This run uses the ASAP7 PDK with modified .lib files. The gates' delay, capacitance and power values were changed, so the results differ from those of the original ASAP7. The other PDK files (.lef, .gds, wire RC) are unchanged.

$ cat src/rtl/load_data_align_unit_pkg.sv
// Shared types and alignment/extension helpers for the load result datapath.
// Helpers work on worst-case widths; lanes zero-extend their narrower lines into them.
package LoadAlignTypes;

  typedef enum logic [1:0] {
    SIZE_BYTE  = 2'd0,
    SIZE_HALF  = 2'd1,
    SIZE_WORD  = 2'd2,
    SIZE_DWORD = 2'd3
  } MemSize;

  typedef enum logic [1:0] {
    LANE_IDLE  = 2'd0,
    LANE_BEAT1 = 2'd1,
    LANE_BEAT2 = 2'd2
  } LaneState;

  localparam int MAX_LINE_BYTES = 64;
  localparam int MAX_LINE_BITS  = MAX_LINE_BYTES * 8;
  localparam int MAX_MERGE_BITS = 2 * MAX_LINE_BITS;

  // A 32-bit datapath has no dword loads; they degrade to word accesses.
  function automatic MemSize EffSize(input MemSize size, input int dataWidth);
    return (size == SIZE_DWORD && dataWidth == 32) ? SIZE_WORD : size;
  endfunction

  function automatic logic [63:0] ShiftLine(input logic [MAX_MERGE_BITS-1:0] merged,
                                            input logic [7:0] byteOff);
    return 64'(merged >> {byteOff, 3'b000});
  endfunction

  function automatic logic [63:0] ShiftFwd(input logic [MAX_LINE_BITS-1:0] blk,
                                           input logic [7:0] byteOff);
    return 64'(blk >> {byteOff, 3'b000});
  endfunction

  function automatic logic [63:0] ExtendLoad(input logic [63:0] data, input MemSize size,
                                             input logic isSigned, input int dataWidth);
    logic [63:0] ext;
    case (EffSize(size, dataWidth))
      SIZE_BYTE: ext = {{56{isSigned & data[7]}}, data[7:0]};
      SIZE_HALF: ext = {{48{isSigned & data[15]}}, data[15:0]};
      SIZE_WORD: ext = {{32{isSigned & data[31]}}, data[31:0]};
      default:   ext = data;
    endcase
    return ext;
  endfunction

endpackage

$ cat src/rtl/load_data_align_unit_lane.sv
// One load lane: stage register, IDLE/BEAT1/BEAT2 FSM and the align/extend datapath.
// A line-crossing load keeps the low line from beat 1 and merges it with beat 2's line.
module load_align_lane
  import LoadAlignTypes::*;
#(
  parameter int DATA_WIDTH = 32,
  parameter int LINE_BYTES = 16,
  parameter int FWD_BYTES  = 8,
  parameter int ADDR_WIDTH = 32
) (
  input  logic                    clk,
  input  logic                    rst,
  input  logic                    stall,
  input  logic                    flush,
  input  logic                    reqValid,
  input  logic [ADDR_WIDTH-1:0]   reqAddr,
  input  logic [1:0]              reqSize,
  input  logic                    reqSigned,
  input  logic                    fwdHit,
  input  logic [FWD_BYTES*8-1:0]  fwdData,
  input  logic                    mshrHit,
  input  logic [LINE_BYTES*8-1:0] mshrData,
  input  logic [LINE_BYTES*8-1:0] dcData,
  output logic                    reqReady,
  output logic                    secondReq,
  output logic [ADDR_WIDTH-1:0]   secondAddr,
  output logic                    respValid,
  output logic [DATA_WIDTH-1:0]   respData,
  output logic                    respSplit
);

  localparam int LINE_BITS     = LINE_BYTES * 8;
  localparam int FWD_BITS      = FWD_BYTES * 8;
  localparam int LINE_OFF_BITS = $clog2(LINE_BYTES);
  localparam int FWD_OFF_BITS  = $clog2(FWD_BYTES);

  LaneState              stateReg, stateNext;
  logic [ADDR_WIDTH-1:0] addrReg;
  MemSize                sizeReg;
  logic                  signedReg, fwdHitReg, mshrHitReg;
  logic [FWD_BITS-1:0]   fwdDataReg;
  logic [LINE_BITS-1:0]  mshrDataReg, lowLineReg;
  logic                  respValidReg, respSplitReg;
  logic [DATA_WIDTH-1:0] respDataReg;

  logic [7:0]                lineOff, fwdOff, accBytes;
  logic                      splitAcc, readyInt, accept, complete, captureLow;
  logic [LINE_BITS-1:0]      srcLine;
  logic [MAX_MERGE_BITS-1:0] merged;
  logic [MAX_LINE_BITS-1:0]  fwdWide;
  logic [63:0]               aligned;
  logic [DATA_WIDTH-1:0]     respDataNext;
  logic [ADDR_WIDTH-1:0]     lineBase;

  always_comb begin
    lineOff  = 8'(addrReg[LINE_OFF_BITS-1:0]);
    fwdOff   = 8'(addrReg[FWD_OFF_BITS-1:0]);
    accBytes = 8'd1 << EffSize(sizeReg, DATA_WIDTH);
    splitAcc = (lineOff + accBytes) > 8'(LINE_BYTES);
  end

  // A non-split op in BEAT1 retires this cycle, so a new load can overlap it.
  always_comb begin
    stateNext  = stateReg;
    readyInt   = 1'b0;
    complete   = 1'b0;
    captureLow = 1'b0;
    case (stateReg)
      LANE_IDLE:  readyInt = 1'b1;
      LANE_BEAT1: readyInt = !splitAcc;
      default:    readyInt = 1'b0;
    endcase
    accept = reqValid && readyInt;
    case (stateReg)
      LANE_IDLE: if (accept) stateNext = LANE_BEAT1;
      LANE_BEAT1: begin
        if (splitAcc) begin
          captureLow = 1'b1;
          stateNext  = LANE_BEAT2;
        end else begin
          complete  = 1'b1;
          stateNext = accept ? LANE_BEAT1 : LANE_IDLE;
        end
      end
      LANE_BEAT2: begin
        complete  = 1'b1;
        stateNext = LANE_IDLE;
      end
      default: stateNext = LANE_IDLE;
    endcase
  end

  // The MSHR stage slot holds the beat-1 line, then is reloaded for beat 2.
  always_comb begin
    srcLine = mshrHitReg ? mshrDataReg : dcData;
    merged  = '0;
    if (stateReg == LANE_BEAT2) merged[2*LINE_BITS-1:0] = {srcLine, lowLineReg};
    else                        merged[LINE_BITS-1:0]   = srcLine;
    fwdWide = '0;
    fwdWide[FWD_BITS-1:0] = fwdDataReg;
    if (stateReg == LANE_BEAT1 && fwdHitReg && !splitAcc) aligned = ShiftFwd(fwdWide, fwdOff);
    else                                                  aligned = ShiftLine(merged, lineOff);
    respDataNext = DATA_WIDTH'(ExtendLoad(aligned, sizeReg, signedReg, DATA_WIDTH));
    lineBase     = addrReg & ~ADDR_WIDTH'(LINE_BYTES - 1);
  end

  always_ff @(posedge clk or posedge rst) begin
    if (rst) begin
      stateReg     <= LANE_IDLE;
      addrReg      <= '0;
      sizeReg      <= SIZE_BYTE;
      signedReg    <= 1'b0;
      fwdHitReg    <= 1'b0;
      fwdDataReg   <= '0;
      mshrHitReg   <= 1'b0;
      mshrDataReg  <= '0;
      lowLineReg   <= '0;
      respValidReg <= 1'b0;
      respSplitReg <= 1'b0;
      respDataReg  <= '0;
    end else if (flush) begin
      stateReg     <= LANE_IDLE;
      respValidReg <= 1'b0;
      respSplitReg <= 1'b0;
    end else if (!stall) begin
      stateReg     <= stateNext;
      respValidReg <= complete;
      respSplitReg <= complete && (stateReg == LANE_BEAT2);
      if (complete) respDataReg <= respDataNext;
      if (accept) begin
        addrReg     <= reqAddr;
        sizeReg     <= MemSize'(reqSize);
        signedReg   <= reqSigned;
        fwdHitReg   <= fwdHit;
        fwdDataReg  <= fwdData;
        mshrHitReg  <= mshrHit;
        mshrDataReg <= mshrData;
      end else if (captureLow) begin
        lowLineReg  <= srcLine;
        mshrHitReg  <= mshrHit;
        mshrDataReg <= mshrData;
      end
    end
  end

  assign reqReady   = readyInt;
  assign secondReq  = captureLow && !flush;
  assign secondAddr = secondReq ? lineBase + ADDR_WIDTH'(LINE_BYTES) : '0;
  assign respValid  = respValidReg;
  assign respData   = respDataReg;
  assign respSplit  = respSplitReg;

endmodule

$ cat src/rtl/load_data_align_unit.sv
// Load result datapath for the D$DATA/WB stages: LOAD_PORTS independent align lanes.
module load_data_align_unit
  import LoadAlignTypes::*;
#(
  parameter int LOAD_PORTS = 2,
  parameter int DATA_WIDTH = 32,
  parameter int LINE_BYTES = 16,
  parameter int FWD_BYTES  = 8,
  parameter int ADDR_WIDTH = 32
) (
  input  logic                                    clk,
  input  logic                                    rst,
  input  logic                                    stall,
  input  logic [LOAD_PORTS-1:0]                   flush,
  input  logic [LOAD_PORTS-1:0]                   req_valid,
  input  logic [LOAD_PORTS-1:0][ADDR_WIDTH-1:0]   req_addr,
  input  logic [LOAD_PORTS-1:0][1:0]              req_size,
  input  logic [LOAD_PORTS-1:0]                   req_signed,
  input  logic [LOAD_PORTS-1:0]                   fwd_hit,
  input  logic [LOAD_PORTS-1:0][FWD_BYTES*8-1:0]  fwd_data,
  input  logic [LOAD_PORTS-1:0]                   mshr_hit,
  input  logic [LOAD_PORTS-1:0][LINE_BYTES*8-1:0] mshr_data,
  input  logic [LOAD_PORTS-1:0][LINE_BYTES*8-1:0] dc_data,
  output logic [LOAD_PORTS-1:0]                   req_ready,
  output logic [LOAD_PORTS-1:0]                   second_req,
  output logic [LOAD_PORTS-1:0][ADDR_WIDTH-1:0]   second_addr,
  output logic [LOAD_PORTS-1:0]                   resp_valid,
  output logic [LOAD_PORTS-1:0][DATA_WIDTH-1:0]   resp_data,
  output logic [LOAD_PORTS-1:0]                   resp_split
);

  genvar gi;
  generate
    for (gi = 0; gi < LOAD_PORTS; gi++) begin : gLane
      load_align_lane #(
        .DATA_WIDTH(DATA_WIDTH),
        .LINE_BYTES(LINE_BYTES),
        .FWD_BYTES (FWD_BYTES),
        .ADDR_WIDTH(ADDR_WIDTH)
      ) uLane (
        .clk       (clk),
        .rst       (rst),
        .stall     (stall),
        .flush     (flush[gi]),
        .reqValid  (req_valid[gi]),
        .reqAddr   (req_addr[gi]),
        .reqSize   (req_size[gi]),
        .reqSigned (req_signed[gi]),
        .fwdHit    (fwd_hit[gi]),
        .fwdData   (fwd_data[gi]),
        .mshrHit   (mshr_hit[gi]),
        .mshrData  (mshr_data[gi]),
        .dcData    (dc_data[gi]),
        .reqReady  (req_ready[gi]),
        .secondReq (second_req[gi]),
        .secondAddr(second_addr[gi]),
        .respValid (resp_valid[gi]),
        .respData  (resp_data[gi]),
        .respSplit (resp_split[gi])
      );
    end
  endgenerate

endmodule
$ cat config.mk
export PLATFORM = asap7
export DESIGN_NAME = load_data_align_unit
export DESIGN_NICKNAME = d
export VERILOG_FILES = /design/src/rtl/load_data_align_unit_pkg.sv /design/src/rtl/load_data_align_unit_lane.sv /design/src/rtl/load_data_align_unit.sv
export SDC_FILE = /design/constraint.sdc
export NUM_CORES = 2
export LEC_CHECK = 0
export ABC_AREA = 1
export BUFFER_PORTS_ARGS = -buffer_cell BUFx2_ASAP7_75t_R
export CAP_MARGIN = 20
export CELL_PAD_IN_SITES_DETAIL_PLACEMENT = 1
export CELL_PAD_IN_SITES_GLOBAL_PLACEMENT = 2
export CORE_UTILIZATION = 43
export CORNER = TC
export CTS_BUF_LIST = BUFx4_ASAP7_75t_R BUFx8_ASAP7_75t_R
export DETAILED_ROUTE_END_ITERATION = 6
export GPL_ROUTABILITY_DRIVEN = 0
export PLACE_DENSITY = 0.95
export SYNTH_ARGS = -nofsm -noshare
export SYNTH_HDL_FRONTEND = slang
export SYNTH_SLANG_ARGS = --single-unit
export TC_NLDM_LIB_FILES = /design/modified/asap7sc7p5t_AO_RVT_TT_nldm_211120.lib /design/modified/asap7sc7p5t_INVBUF_RVT_TT_nldm_220122.lib /design/modified/asap7sc7p5t_OA_RVT_TT_nldm_211120.lib /design/modified/asap7sc7p5t_SIMPLE_RVT_TT_nldm_211120.lib /design/modified/asap7sc7p5t_SEQ_RVT_TT_nldm_220123.lib
$ cat constraint.sdc
# times in ps, capacitances in fF
create_clock -name clk -period 6210 [get_ports clk]
set_input_delay 1863 -clock clk [delete_from_list [all_inputs] [get_ports clk]]
set_output_delay 1863 -clock clk [all_outputs]
set_load 10 [all_outputs]
$ cat asap7_excerpts/config.mk
# Some lines of asap7/config.mk
# A value set with ?= is a default, which the design's own settings replace.
export DONT_USE_CELLS          = *x1p*_ASAP7* *xp*_ASAP7*
export DONT_USE_CELLS          += SDF* ICG*
export IO_PLACER_H             ?= M4
export IO_PLACER_V             ?= M5
export MIN_ROUTING_LAYER       ?= M2
export MIN_CLK_ROUTING_LAYER   ?= M4
export MAX_ROUTING_LAYER       ?= M7
$ cat asap7_excerpts/tech.lef
# Some lines of asap7/lef/asap7_tech_1x_201209.lef
LAYER M2
  TYPE ROUTING ;
  DIRECTION HORIZONTAL ;
  WIDTH 0.018 ;
  PITCH 0.045 0.036 ;
END M2
LAYER M3
  TYPE ROUTING ;
  DIRECTION VERTICAL ;
  PITCH 0.036 ;
  WIDTH 0.018 ;
END M3
LAYER M4
  TYPE ROUTING ;
  DIRECTION HORIZONTAL ;
  PITCH 0.048 ;
  WIDTH 0.024 ;
END M4
LAYER M5
  TYPE ROUTING ;
  DIRECTION VERTICAL ;
  PITCH 0.048 ;
  WIDTH 0.024 ;
END M5
LAYER M6
  TYPE ROUTING ;
  DIRECTION HORIZONTAL ;
  PITCH 0.064 ;
  WIDTH 0.032 ;
END M6
LAYER M7
  TYPE ROUTING ;
  DIRECTION VERTICAL ;
  PITCH 0.064 ;
  WIDTH 0.032 ;
  TYPE ROUTING ;
  DIRECTION VERTICAL ;
END M7
# Some lines of asap7/lef/asap7sc7p5t_28_R_1x_220121a.lef
SITE asap7sc7p5t
  CLASS CORE ;
  SIZE 0.054 BY 0.270 ;
END asap7sc7p5t
$ cat asap7_excerpts/setRC.tcl
# Some lines of asap7/setRC.tcl
# Resistance in kohm and capacitance in fF, per um of wire. Final timing uses extracted values instead.
set_layer_rc -layer M2 -resistance 4.62311E-02 -capacitance 1.84542E-01
set_layer_rc -layer M3 -resistance 3.63251E-02 -capacitance 1.53955E-01
set_layer_rc -layer M4 -resistance 2.03083E-02 -capacitance 1.89434E-01
set_layer_rc -layer M5 -resistance 1.93005E-02 -capacitance 1.71593E-01
set_layer_rc -layer M6 -resistance 1.18619E-02 -capacitance 1.76146E-01
set_layer_rc -layer M7 -resistance 1.25311E-02 -capacitance 1.47030E-01
set_wire_rc -signal -resistance 3.23151E-02 -capacitance 1.73323E-01
set_wire_rc -clock -resistance 5.13971E-02 -capacitance 1.44549E-01
$ cat asap7_excerpts/modified/cells.lib
/* modified .lib: these are not the original PDK's values */
/* Excerpt of the modified library that the flow read. It holds, for a selection of cell families,
   the type with the most total area after synthesis. Some cells of the worst setup path after
   layout are included. Some of that path's arcs have their delay table, with only the index points
   near the path's slews and loads. Where several tables fit an arc's edges, the slowest sets its
   delay; tables that set no delay on this path are left out. The other tables are samples, cut to
   their first index points. Units and nominal conditions, the same in each file, are given once.
   Other cells, attributes and tables are omitted. */
/* /design/modified/asap7sc7p5t_AO_RVT_TT_nldm_211120.lib (modified) */
library (asap7sc7p5t_AO_RVT_TT_nldm_211120) {
  delay_model : table_lookup;
  capacitive_load_unit (1,ff);
  leakage_power_unit : "1pW";
  time_unit : "1ps";
  voltage_unit : "1V";
  nom_voltage : 0.7;
  lu_table_template (delay_template_7x7_x1) {
    variable_1 : input_net_transition;
    variable_2 : total_output_net_capacitance;
  }
  cell (AO21x1_ASAP7_75t_R) {
    area : 0.08748;
    leakage_power () {
      value : 80.0798;
    }
    pin (Y) {
      direction : output;
      function : "(A1 * A2) + (B)";
      timing () {
        related_pin : "B";
        timing_sense : positive_unate;
        timing_type : combinational;
        when : "(!A1 * A2)";
        cell_fall (delay_template_7x7_x1) {
          index_1 ("40, 80");
          index_2 ("0.72, 1.44, 2.88");
          values ( \
            "28.6523, 31.7543, 37.0587", \
            "34.7975, 38.0434, 43.5143" \
          );
        }
      }
    }
    pin (A1) {
      direction : input;
      capacitance : 0.689471;
      rise_capacitance : 0.689471;
      fall_capacitance : 0.678874;
    }
    pin (A2) {
      direction : input;
      capacitance : 0.706825;
      rise_capacitance : 0.706825;
      fall_capacitance : 0.706316;
    }
    pin (B) {
      direction : input;
      capacitance : 0.707714;
      rise_capacitance : 0.699992;
      fall_capacitance : 0.707714;
    }
  }
}
/* /design/modified/asap7sc7p5t_INVBUF_RVT_TT_nldm_220122.lib (modified) */
library (asap7sc7p5t_INVBUF_RVT_TT_nldm_211120) {
  lu_table_template (delay_template_7x7_x1) {
    variable_1 : input_net_transition;
    variable_2 : total_output_net_capacitance;
  }
  cell (BUFx2_ASAP7_75t_R) {
    area : 0.0729;
    leakage_power () {
      value : 84.5841;
    }
    pin (Y) {
      direction : output;
      function : "A";
      timing () {
        related_pin : "A";
        timing_sense : positive_unate;
        timing_type : combinational;
        cell_rise (delay_template_7x7_x1) {
          index_1 ("5, 10, 20, 40");
          index_2 ("5.76, 11.52");
          values ( \
            "18.8445, 27.0637", \
            "20.1504, 28.3208", \
            "22.3899, 30.5583", \
            "26.3573, 34.5606" \
          );
        }
        cell_fall (delay_template_7x7_x1) {
          index_1 ("5, 10, 20");
          index_2 ("1.44, 2.88");
          values ( \
            "13.113, 15.2776", \
            "14.3096, 16.4895", \
            "16.9224, 19.0416" \
          );
        }
      }
    }
    pin (A) {
      direction : input;
      capacitance : 0.662506;
      rise_capacitance : 0.662506;
      fall_capacitance : 0.662445;
    }
  }
  cell (INVx1_ASAP7_75t_R) {
    area : 0.04374;
    leakage_power () {
      value : 29.1605;
    }
    pin (Y) {
      direction : output;
      function : "!A";
      timing () {
        related_pin : "A";
        timing_sense : negative_unate;
        timing_type : combinational;
        cell_rise (delay_template_7x7_x1) {
          index_1 ("5, 10");
          index_2 ("0.72, 1.44");
          values ( \
            "7.66694, 10.9238", \
            "9.65629, 12.8936" \
          );
        }
      }
    }
    pin (A) {
      direction : input;
      capacitance : 0.508341;
      rise_capacitance : 0.508341;
      fall_capacitance : 0.508111;
    }
  }
  cell (INVx2_ASAP7_75t_R) {
    area : 0.05832;
    pin (Y) {
      direction : output;
      function : "!A";
      timing () {
        related_pin : "A";
        timing_sense : negative_unate;
        timing_type : combinational;
        cell_rise (delay_template_7x7_x1) {
          index_1 ("40, 80, 160");
          index_2 ("23.04, 46.08");
          values ( \
            "69.019, 119.414", \
            "86.0007, 136.381", \
            "117.336, 170.656" \
          );
        }
      }
    }
    pin (A) {
      direction : input;
      capacitance : 0.978104;
      rise_capacitance : 0.978104;
      fall_capacitance : 0.97712;
    }
  }
}
/* /design/modified/asap7sc7p5t_OA_RVT_TT_nldm_211120.lib (modified) */
library (asap7sc7p5t_OA_RVT_TT_nldm_211120) {
  lu_table_template (delay_template_7x7_x1) {
    variable_1 : input_net_transition;
    variable_2 : total_output_net_capacitance;
  }
  power_lut_template (power_template_7x7_x1) {
    variable_1 : input_transition_time;
    variable_2 : total_output_net_capacitance;
  }
  cell (OAI21x1_ASAP7_75t_R) {
    area : 0.11664;
    leakage_power () {
      value : 116.271;
    }
    pin (Y) {
      direction : output;
      function : "(!A1 * !A2) + (!B)";
      timing () {
        related_pin : "B";
        timing_sense : negative_unate;
        timing_type : combinational;
        when : "(!A1 * A2)";
        cell_fall (delay_template_7x7_x1) {
          index_1 ("80, 160, 320");
          index_2 ("0.72, 1.44");
          values ( \
            "22.9253, 28.1276", \
            "29.7169, 36.6015", \
            "38.4803, 47.5154" \
          );
        }
      }
      internal_power () {
        related_pin : "B";
        when : "(!A1 * A2)";
        rise_power (power_template_7x7_x1) {
          index_1 ("5, 10, 20");
          index_2 ("0.72, 1.44");
          values ( \
            "0.238011, 0.240568", \
            "0.231078, 0.235708", \
            "0.228066, 0.229419" \
          );
        }
      }
    }
    pin (A1) {
      direction : input;
      capacitance : 1.04566;
      rise_capacitance : 1.04566;
      fall_capacitance : 1.03123;
    }
    pin (A2) {
      direction : input;
      capacitance : 0.895347;
      rise_capacitance : 0.895347;
      fall_capacitance : 0.895277;
    }
    pin (B) {
      direction : input;
      capacitance : 1.17565;
      rise_capacitance : 1.17364;
      fall_capacitance : 1.17565;
    }
  }
}
/* /design/modified/asap7sc7p5t_SIMPLE_RVT_TT_nldm_211120.lib (modified) */
library (asap7sc7p5t_SIMPLE_RVT_TT_nldm_211120) {
  lu_table_template (delay_template_7x7_x1) {
    variable_1 : input_net_transition;
    variable_2 : total_output_net_capacitance;
  }
  power_lut_template (power_template_7x7_x1) {
    variable_1 : input_transition_time;
    variable_2 : total_output_net_capacitance;
  }
  cell (AND2x2_ASAP7_75t_R) {
    area : 0.08748;
    leakage_power () {
      value : 89.8716;
    }
    pin (Y) {
      direction : output;
      function : "(A * B)";
      timing () {
        related_pin : "A";
        timing_sense : positive_unate;
        timing_type : combinational;
        cell_rise (delay_template_7x7_x1) {
          index_1 ("5, 10, 20");
          index_2 ("1.44, 2.88");
          values ( \
            "20.4065, 24.1694", \
            "21.6785, 25.4301", \
            "24.1028, 27.848" \
          );
        }
      }
    }
    pin (A) {
      direction : input;
      capacitance : 0.550992;
      rise_capacitance : 0.550992;
      fall_capacitance : 0.535917;
    }
    pin (B) {
      direction : input;
      capacitance : 0.600007;
      rise_capacitance : 0.599668;
      fall_capacitance : 0.600007;
    }
  }
  cell (NAND2x1_ASAP7_75t_R) {
    area : 0.08748;
    leakage_power () {
      value : 65.6896;
    }
    pin (Y) {
      direction : output;
      function : "(!A) + (!B)";
      timing () {
        related_pin : "A";
        timing_sense : negative_unate;
        timing_type : combinational;
        cell_rise (delay_template_7x7_x1) {
          index_1 ("5, 10, 20");
          index_2 ("0.72, 1.44");
          values ( \
            "8.09414, 10.4062", \
            "9.43215, 11.8201", \
            "12.2855, 14.6285" \
          );
        }
      }
      internal_power () {
        related_pin : "B";
        rise_power (power_template_7x7_x1) {
          index_1 ("5, 10, 20");
          index_2 ("0.72, 1.44");
          values ( \
            "0.162872, 0.169351", \
            "0.156464, 0.16154", \
            "0.150126, 0.153988" \
          );
        }
      }
    }
    pin (A) {
      direction : input;
      capacitance : 0.81195;
      rise_capacitance : 0.81195;
      fall_capacitance : 0.782256;
    }
    pin (B) {
      direction : input;
      capacitance : 0.812071;
      rise_capacitance : 0.810851;
      fall_capacitance : 0.812071;
    }
  }
  cell (NOR2x1_ASAP7_75t_R) {
    area : 0.08748;
    leakage_power () {
      value : 39.3901;
    }
    pin (Y) {
      direction : output;
      function : "(!A * !B)";
      timing () {
        related_pin : "A";
        timing_sense : negative_unate;
        timing_type : combinational;
        cell_rise (delay_template_7x7_x1) {
          index_1 ("5, 10, 20");
          index_2 ("0.72, 1.44");
          values ( \
            "10.3507, 13.4797", \
            "12.0276, 15.1813", \
            "14.69, 18.1993" \
          );
        }
      }
    }
    pin (A) {
      direction : input;
      capacitance : 1.01137;
      rise_capacitance : 0.97338;
      fall_capacitance : 1.01137;
    }
    pin (B) {
      direction : input;
      capacitance : 1.02735;
      rise_capacitance : 1.02735;
      fall_capacitance : 1.02486;
    }
  }
  cell (OR3x1_ASAP7_75t_R) {
    area : 0.08748;
    leakage_power () {
      value : 42.4782;
    }
    pin (Y) {
      direction : output;
      function : "(A) + (B) + (C)";
      timing () {
        related_pin : "B";
        timing_sense : positive_unate;
        timing_type : combinational;
        cell_fall (delay_template_7x7_x1) {
          index_1 ("10, 20");
          index_2 ("11.52, 23.04");
          values ( \
            "54.0047, 83.9712", \
            "55.9323, 85.8928" \
          );
        }
      }
    }
    pin (A) {
      direction : input;
      capacitance : 0.621084;
      rise_capacitance : 0.621084;
      fall_capacitance : 0.618883;
    }
    pin (B) {
      direction : input;
      capacitance : 0.580715;
      rise_capacitance : 0.56883;
      fall_capacitance : 0.580715;
    }
    pin (C) {
      direction : input;
      capacitance : 0.581015;
      rise_capacitance : 0.568022;
      fall_capacitance : 0.581015;
    }
  }
  cell (TIEHIx1_ASAP7_75t_R) {
    area : 0.04374;
    leakage_power () {
      value : 0.569941;
    }
    pin (H) {
      direction : output;
      function : "1";
    }
  }
  cell (XOR2x2_ASAP7_75t_R) {
    area : 0.16038;
    leakage_power () {
      value : 129.219;
    }
    pin (Y) {
      direction : output;
      function : "(A * !B) + (!A * B)";
      timing () {
        related_pin : "A";
        timing_sense : positive_unate;
        timing_type : combinational;
        when : "!B";
        cell_rise (delay_template_7x7_x1) {
          index_1 ("5, 10, 20");
          index_2 ("1.44, 2.88");
          values ( \
            "25.981, 30.3872", \
            "27.3415, 31.7448", \
            "29.8643, 34.247" \
          );
        }
      }
    }
    pin (A) {
      direction : input;
      capacitance : 1.05896;
      rise_capacitance : 0.965019;
      fall_capacitance : 1.05896;
    }
    pin (B) {
      direction : input;
      capacitance : 1.11784;
      rise_capacitance : 1.11784;
      fall_capacitance : 1.10899;
    }
  }
}
/* /design/modified/asap7sc7p5t_SEQ_RVT_TT_nldm_220123.lib (modified) */
library (asap7sc7p5t_SEQ_RVT_TT_nldm_220123) {
  lu_table_template (delay_template_7x7) {
    variable_1 : input_net_transition;
    variable_2 : total_output_net_capacitance;
  }
  power_lut_template (passive_power_template_7x1) {
    variable_1 : input_transition_time;
  }
  cell (DFFASRHQNx1_ASAP7_75t_R) {
    area : 0.37908;
    leakage_power () {
      value : 181.79;
    }
    pin (QN) {
      direction : output;
      function : "IQN";
      timing () {
        related_pin : "CLK";
        timing_sense : non_unate;
        timing_type : rising_edge;
        cell_rise (delay_template_7x7) {
          index_1 ("5, 10, 20");
          index_2 ("0.72, 1.44");
          values ( \
            "40.5159, 44.6134", \
            "41.8785, 45.9745", \
            "44.5292, 48.639" \
          );
        }
      }
    }
    pin (CLK) {
      direction : input;
      capacitance : 0.564737;
      rise_capacitance : 0.564737;
      fall_capacitance : 0.562537;
      internal_power () {
        when : "(!D * !RESETN * !SETN * !QN)";
        rise_power (passive_power_template_7x1) {
          index_1 ("5, 10");
          values ( \
            "0.170889, 0.169029" \
          );
        }
      }
    }
    pin (D) {
      direction : input;
      capacitance : 0.685248;
      rise_capacitance : 0.685248;
      fall_capacitance : 0.681681;
    }
    pin (RESETN) {
      direction : input;
      capacitance : 0.902544;
      rise_capacitance : 0.902544;
      fall_capacitance : 0.899535;
    }
    pin (SETN) {
      direction : input;
      capacitance : 1.31693;
      rise_capacitance : 1.31423;
      fall_capacitance : 1.31693;
    }
    ff (IQN,IQNN) {
      clear : "!SETN";
      clocked_on : "CLK";
      next_state : "!D";
      preset : "!RESETN";
    }
  }
}
The following results are with the modified .lib, not the original.
; ---- Use of the excerpt's cells after synthesis
[synth_cells_by_type]
columns = cell_type, count, area_um2
row1 = DFFASRHQNx1, 786, 297.957
row2 = NAND2x1, 1874, 163.938
row3 = OAI21x1, 491, 57.270
row4 = AO21x1, 406, 35.517
row5 = BUFx2, 485, 35.356
row6 = INVx1, 592, 25.894
row7 = NOR2x1, 213, 18.633
row8 = OR3x1, 172, 15.047
row9 = AND2x2, 115, 10.060
row10 = INVx2, 24, 1.400
row11 = XOR2x2, 1, 0.160
row12 = TIEHIx1, 1, 0.044
row13 = other types (26), 1977, 261.959
row14 = total, 7137, 923.235

; ---- Worst setup path after layout, arc by arc
; Extracted parasitics: loads include the wires, and delays are computed at the effective capacitance, not at the whole load.
[layout_launch]
path_type = in2out
port_arrival_ps = 1863.0
[layout_arcs]
columns = cell_type, pins, edges, input_wire_delay_ps, input_slew_ps, fanout, load_fF, cell_delay_ps
row1 = BUFx2, A to Y, fall to fall, 0.2, 0.7, 3, 2.71, 13.8
row2 = OR3x1, B to Y, fall to fall, 0.4, 10.2, 10, 18.66, 68.3
row3 = INVx2, A to Y, fall to rise, 4.3, 115.8, 38, 39.46, 129.4
row4 = OAI21x1, B to Y, rise to fall, 14.1, 227.3, 1, 0.83, 34.6
row5 = AO21x1, B to Y, fall to fall, 0.1, 43.6, 1, 0.56, 28.5
row6 = INVx1, A to Y, fall to rise, 0.0, 9.6, 1, 0.71, 9.5
row7 = BUFx2, A to Y, rise to rise, 0.1, 10.5, 1, 10.22, 26.0
[layout_capture]
t_arrival_ps = 2193.2
required_time_ps = 4347.0
setup_slack_ps = 2153.8

The following results are with the modified .lib, not the original.
==> impl_metrics.toml <==
[run_status]
outcome = "complete, but fails checks"
violations = "max-slew violations"

[route]
first_pass_iters = 7
route.detailed.drc = 0
drt_iter0_drc = 1827
ant_nets = 0
viasPerCell = 7.85
vias = 70106
wl_per_cell_um = 3.32
wl_um = 29600

[logic_synthesis]
ys_async_sr_fraction = 1.00
syn-cell-area_um2 = 923
yosys-top-cells-area = "DFFASRHQNx1 (32%), NAND2x1 (18%), NAND3x1 (17%)"
synth.avg_cell_area_um2 = 0.129
synthXorXnorAreaFrac = 0.000174
ys_ff_latch = 786
yosys.area_share.simple = 0.419
synth_ff_type = "DFFASRHQNx1"
synth_comb_area_leader = "simple AND/OR/NAND/NOR gates"
yosys_warnings = 1
ys_types = 38
synth_top_area_share = 0.323
syn_inst = 7137
synth-compound-area-share = 0.185
synthAdderAreaFrac = 0
synth_seq_area_share = 0.323
synth.largest_area_cell = "DFFASRHQNx1"

[sta]
finClkSkew_ps = 8.67
setup_tns_ps = 0
post-route-period-util = 0.653
setup_viol = 0
min_period_ps = 4056
timing_hold_violations_final = 0
rsz0062_at_grt = "false"
slew_violations = 138
fin_ws_ps = 2154
relSlewSlack = -0.123
worstMarginPinSlew_ps = 359
fmax_mhz = 247

[layout]
diodes = 0
fin_nets = 9147
fill_cells = 14518
multi_input_area_um2 = 558
seq_area_um2 = 298
drive_gt1_frac = 0.213
syn_to_final_growth_pct = 11.5
stdcell_area_um2 = 1030

[cts]
cts_num_sinks = 786
clock_path_buffers = 3
h-tree-depth = 3
cts_tree = "done"
clk_latency_ps = 80
cts_buffers = 96
holdBufCountCts = 0
cts_resized = 0
clkTransAtPathRegs_ps = 12
root_buffer = "BUFx8"
cts_setup_buffers = 0

[floorplan]
row_count = 171
start_util = 0.432
chipHeight_um = 48.3
die_w_um = 48.3
core_area_um2 = 2140
dieArea_um2 = 2340
io_pins = 857

[power_and_ir_drop]
p_leak_nw = 465
irDropWorstVdd_uv = 421
power_density_nw_per_um2 = 597

[min_path]
min_from = "gLane[0].uLane.mshrDataReg[87]$_DFFE_PP0P_"
hold_path_class = "register to register"

[placed_design]
dpl_cell_area_um2 = 1000
io_buffers = 848
post-place-ws_ps = 2164
hpwl_um = 22800

[global_route]
grt_pass1_vias = 64316
grt_first_pass_wirelength_um = 41800
grt_usage = 0.148
grt_max_degree = 203
grt_overflow = 0

[worst_setup_path]
timing.rr.start = "gLane[1].uLane.addrReg[2]$_DFFE_PP0P_"
r2r_end = "gLane[1].uLane.mshrDataReg[24]$_DFFE_PP0P_"
cp-end-kind = "output pin"
endpoint = "second_addr[19]"
critPathKind = "input port to output pin"
max_stage_delay_ps = 129
crit_fanout = 38
required_ps = 4347
reg2reg_depth = 14
critical_path_arrival_ps = 2193
crit_top_cell = "BUFx2"
reg2reg_slack_ps = 5322
crit_start = "flush[0]"
crit_slowest_cell = "INVx2"
worstSetupStartpointType = "input port"
worstPathCellList = "BUFx2 > OR3x1 > INVx2 > OAI21x1 > AO21x1 > INVx1 > BUFx2"

[run]
maxCapViolCount = 0
[state kept, by name, indices dropped and copies added (netlist names)]
signal,cells
gLane.uLane.addrReg,64
gLane.uLane.respData,64
gLane.uLane.sizeReg,4
gLane.uLane.signedReg,2
gLane.uLane.respSplit,2
gLane.uLane.mshrDataReg,256
gLane.uLane.mshrHitReg,2
gLane.uLane.fwdHitReg,2
gLane.uLane.respValid,2
gLane.uLane.fwdDataReg,128
gLane.uLane.lowLineReg,256
gLane.uLane.stateReg,4
[final cells by class]
cell class,count,share of cell area
inverter,623,0.0276
clock buffer,123,0.0209
timing repair buffer,925,0.0702
tie,794,0.0337
clock inverter,51,0.00415
sequential,786,0.289
multi-input combinational,5200,0.542
tap,428,0.0121
[cell families (layout without fill, tap and decap cells)]
group,Yosys count,count (layout)
and+or+nand+nor,3591,3591
AOI/OAI and AO/OA,1608,1608
xor gates and xnor gates,1,1
buffers and inverters,1149,1722
DFF,786,786
other,2,794
[synth_stat cells, types with 3 or more instances]
cell,number
OA22x2,6
OR3x1,172
INVx3,6
AND3x1,97
NAND2x1,1874
OAI21x1,491
OR2x2,108
AOI21x1,187
BUFx6f,12
INVx1,592
INVx2,24
NAND2x2,12
AO21x1,406
AO32x1,12
BUFx2,485
AND4x1,3
OR4x1,9
OA21x2,456
BUFx3,28
AO22x1,6
NAND3x1,984
NOR2x1,213
DFFASRHQNx1,786
AO221x1,27
AND2x2,115
OAI22x1,14
[cell usage in the layout (no fill, tap or decap), types with 213 or more instances in the layout]
master	count
INVx1	609
NAND2x1	1874
DFFASRHQNx1	786
OA21x2	456
NAND3x1	984
NOR2x1	213
AO21x1	406
BUFx2	848
OAI21x1	491
TIEHIx1	786
[where the power goes]
| group | total [W] | internal, W | leakage (nW) | switching [W] |
|---|---|---|---|---|
| Combinational | 0.000330 | 0.000106 | 355 | 0.000224 |
| Clock | 0.000135 | 0.0000660 | 20.4 | 0.0000692 |
| Sequential | 0.000150 | 0.000119 | 90.0 | 0.0000308 |
| Total | 0.000615 | 0.000291 | 465 | 0.000324 |
[metal layers]
layer | routed length [um] | GRT usage | share of wire
M5 | 2110 | 0.0635 | 0.071
M4 | 2820 | 0.0370 | 0.095
M3 | 15100 | 0.316 | 0.51
M2 | 9640 | 0.304 | 0.33
M7 | 0 | 0 | 0
M6 | 1 | 0 | 0.000034
[through the flow]
step	hold slack (ps)	util	total power, W	cells
2_1_floorplan	45.0	-	0.000418	7929
3_3_place_gp	46.7	0.468	0.000472	8750
3_5_place_dp	47.0	0.468	0.000477	8750
4_1_cts	46.8	0.481	0.000613	8924
5_1_grt	48.1	0.482	0.000636	8930
6_report	46.4	0.482	0.000615	8930
[worst min path at each step]
stage	endpoint	slack [ps]	cells past startpoint
after floorplan	gLane[0].uLane.mshrDataReg[100]$_DFFE_PP0P_	45	1
after global placement	gLane[0].uLane.mshrDataReg[101]$_DFFE_PP0P_	47	1
after detailed placement	gLane[0].uLane.mshrDataReg[18]$_DFFE_PP0P_	47	1
after CTS	gLane[0].uLane.mshrDataReg[111]$_DFFE_PP0P_	47	1
after global routing	gLane[0].uLane.mshrDataReg[30]$_DFFE_PP0P_	48	1
final	gLane[0].uLane.mshrDataReg[87]$_DFFE_PP0P_	46	1
[worst max-delay path: cells and delay by family]
| kind | cells | cell delay (ps) |
|---|---|---|
| and+or+nand+nor | 1 | 68 |
| AOI/OAI and AO/OA | 2 | 63 |
| buffers and inverters | 4 | 179 |
Note: power is estimated with default switching activity, not from simulation.
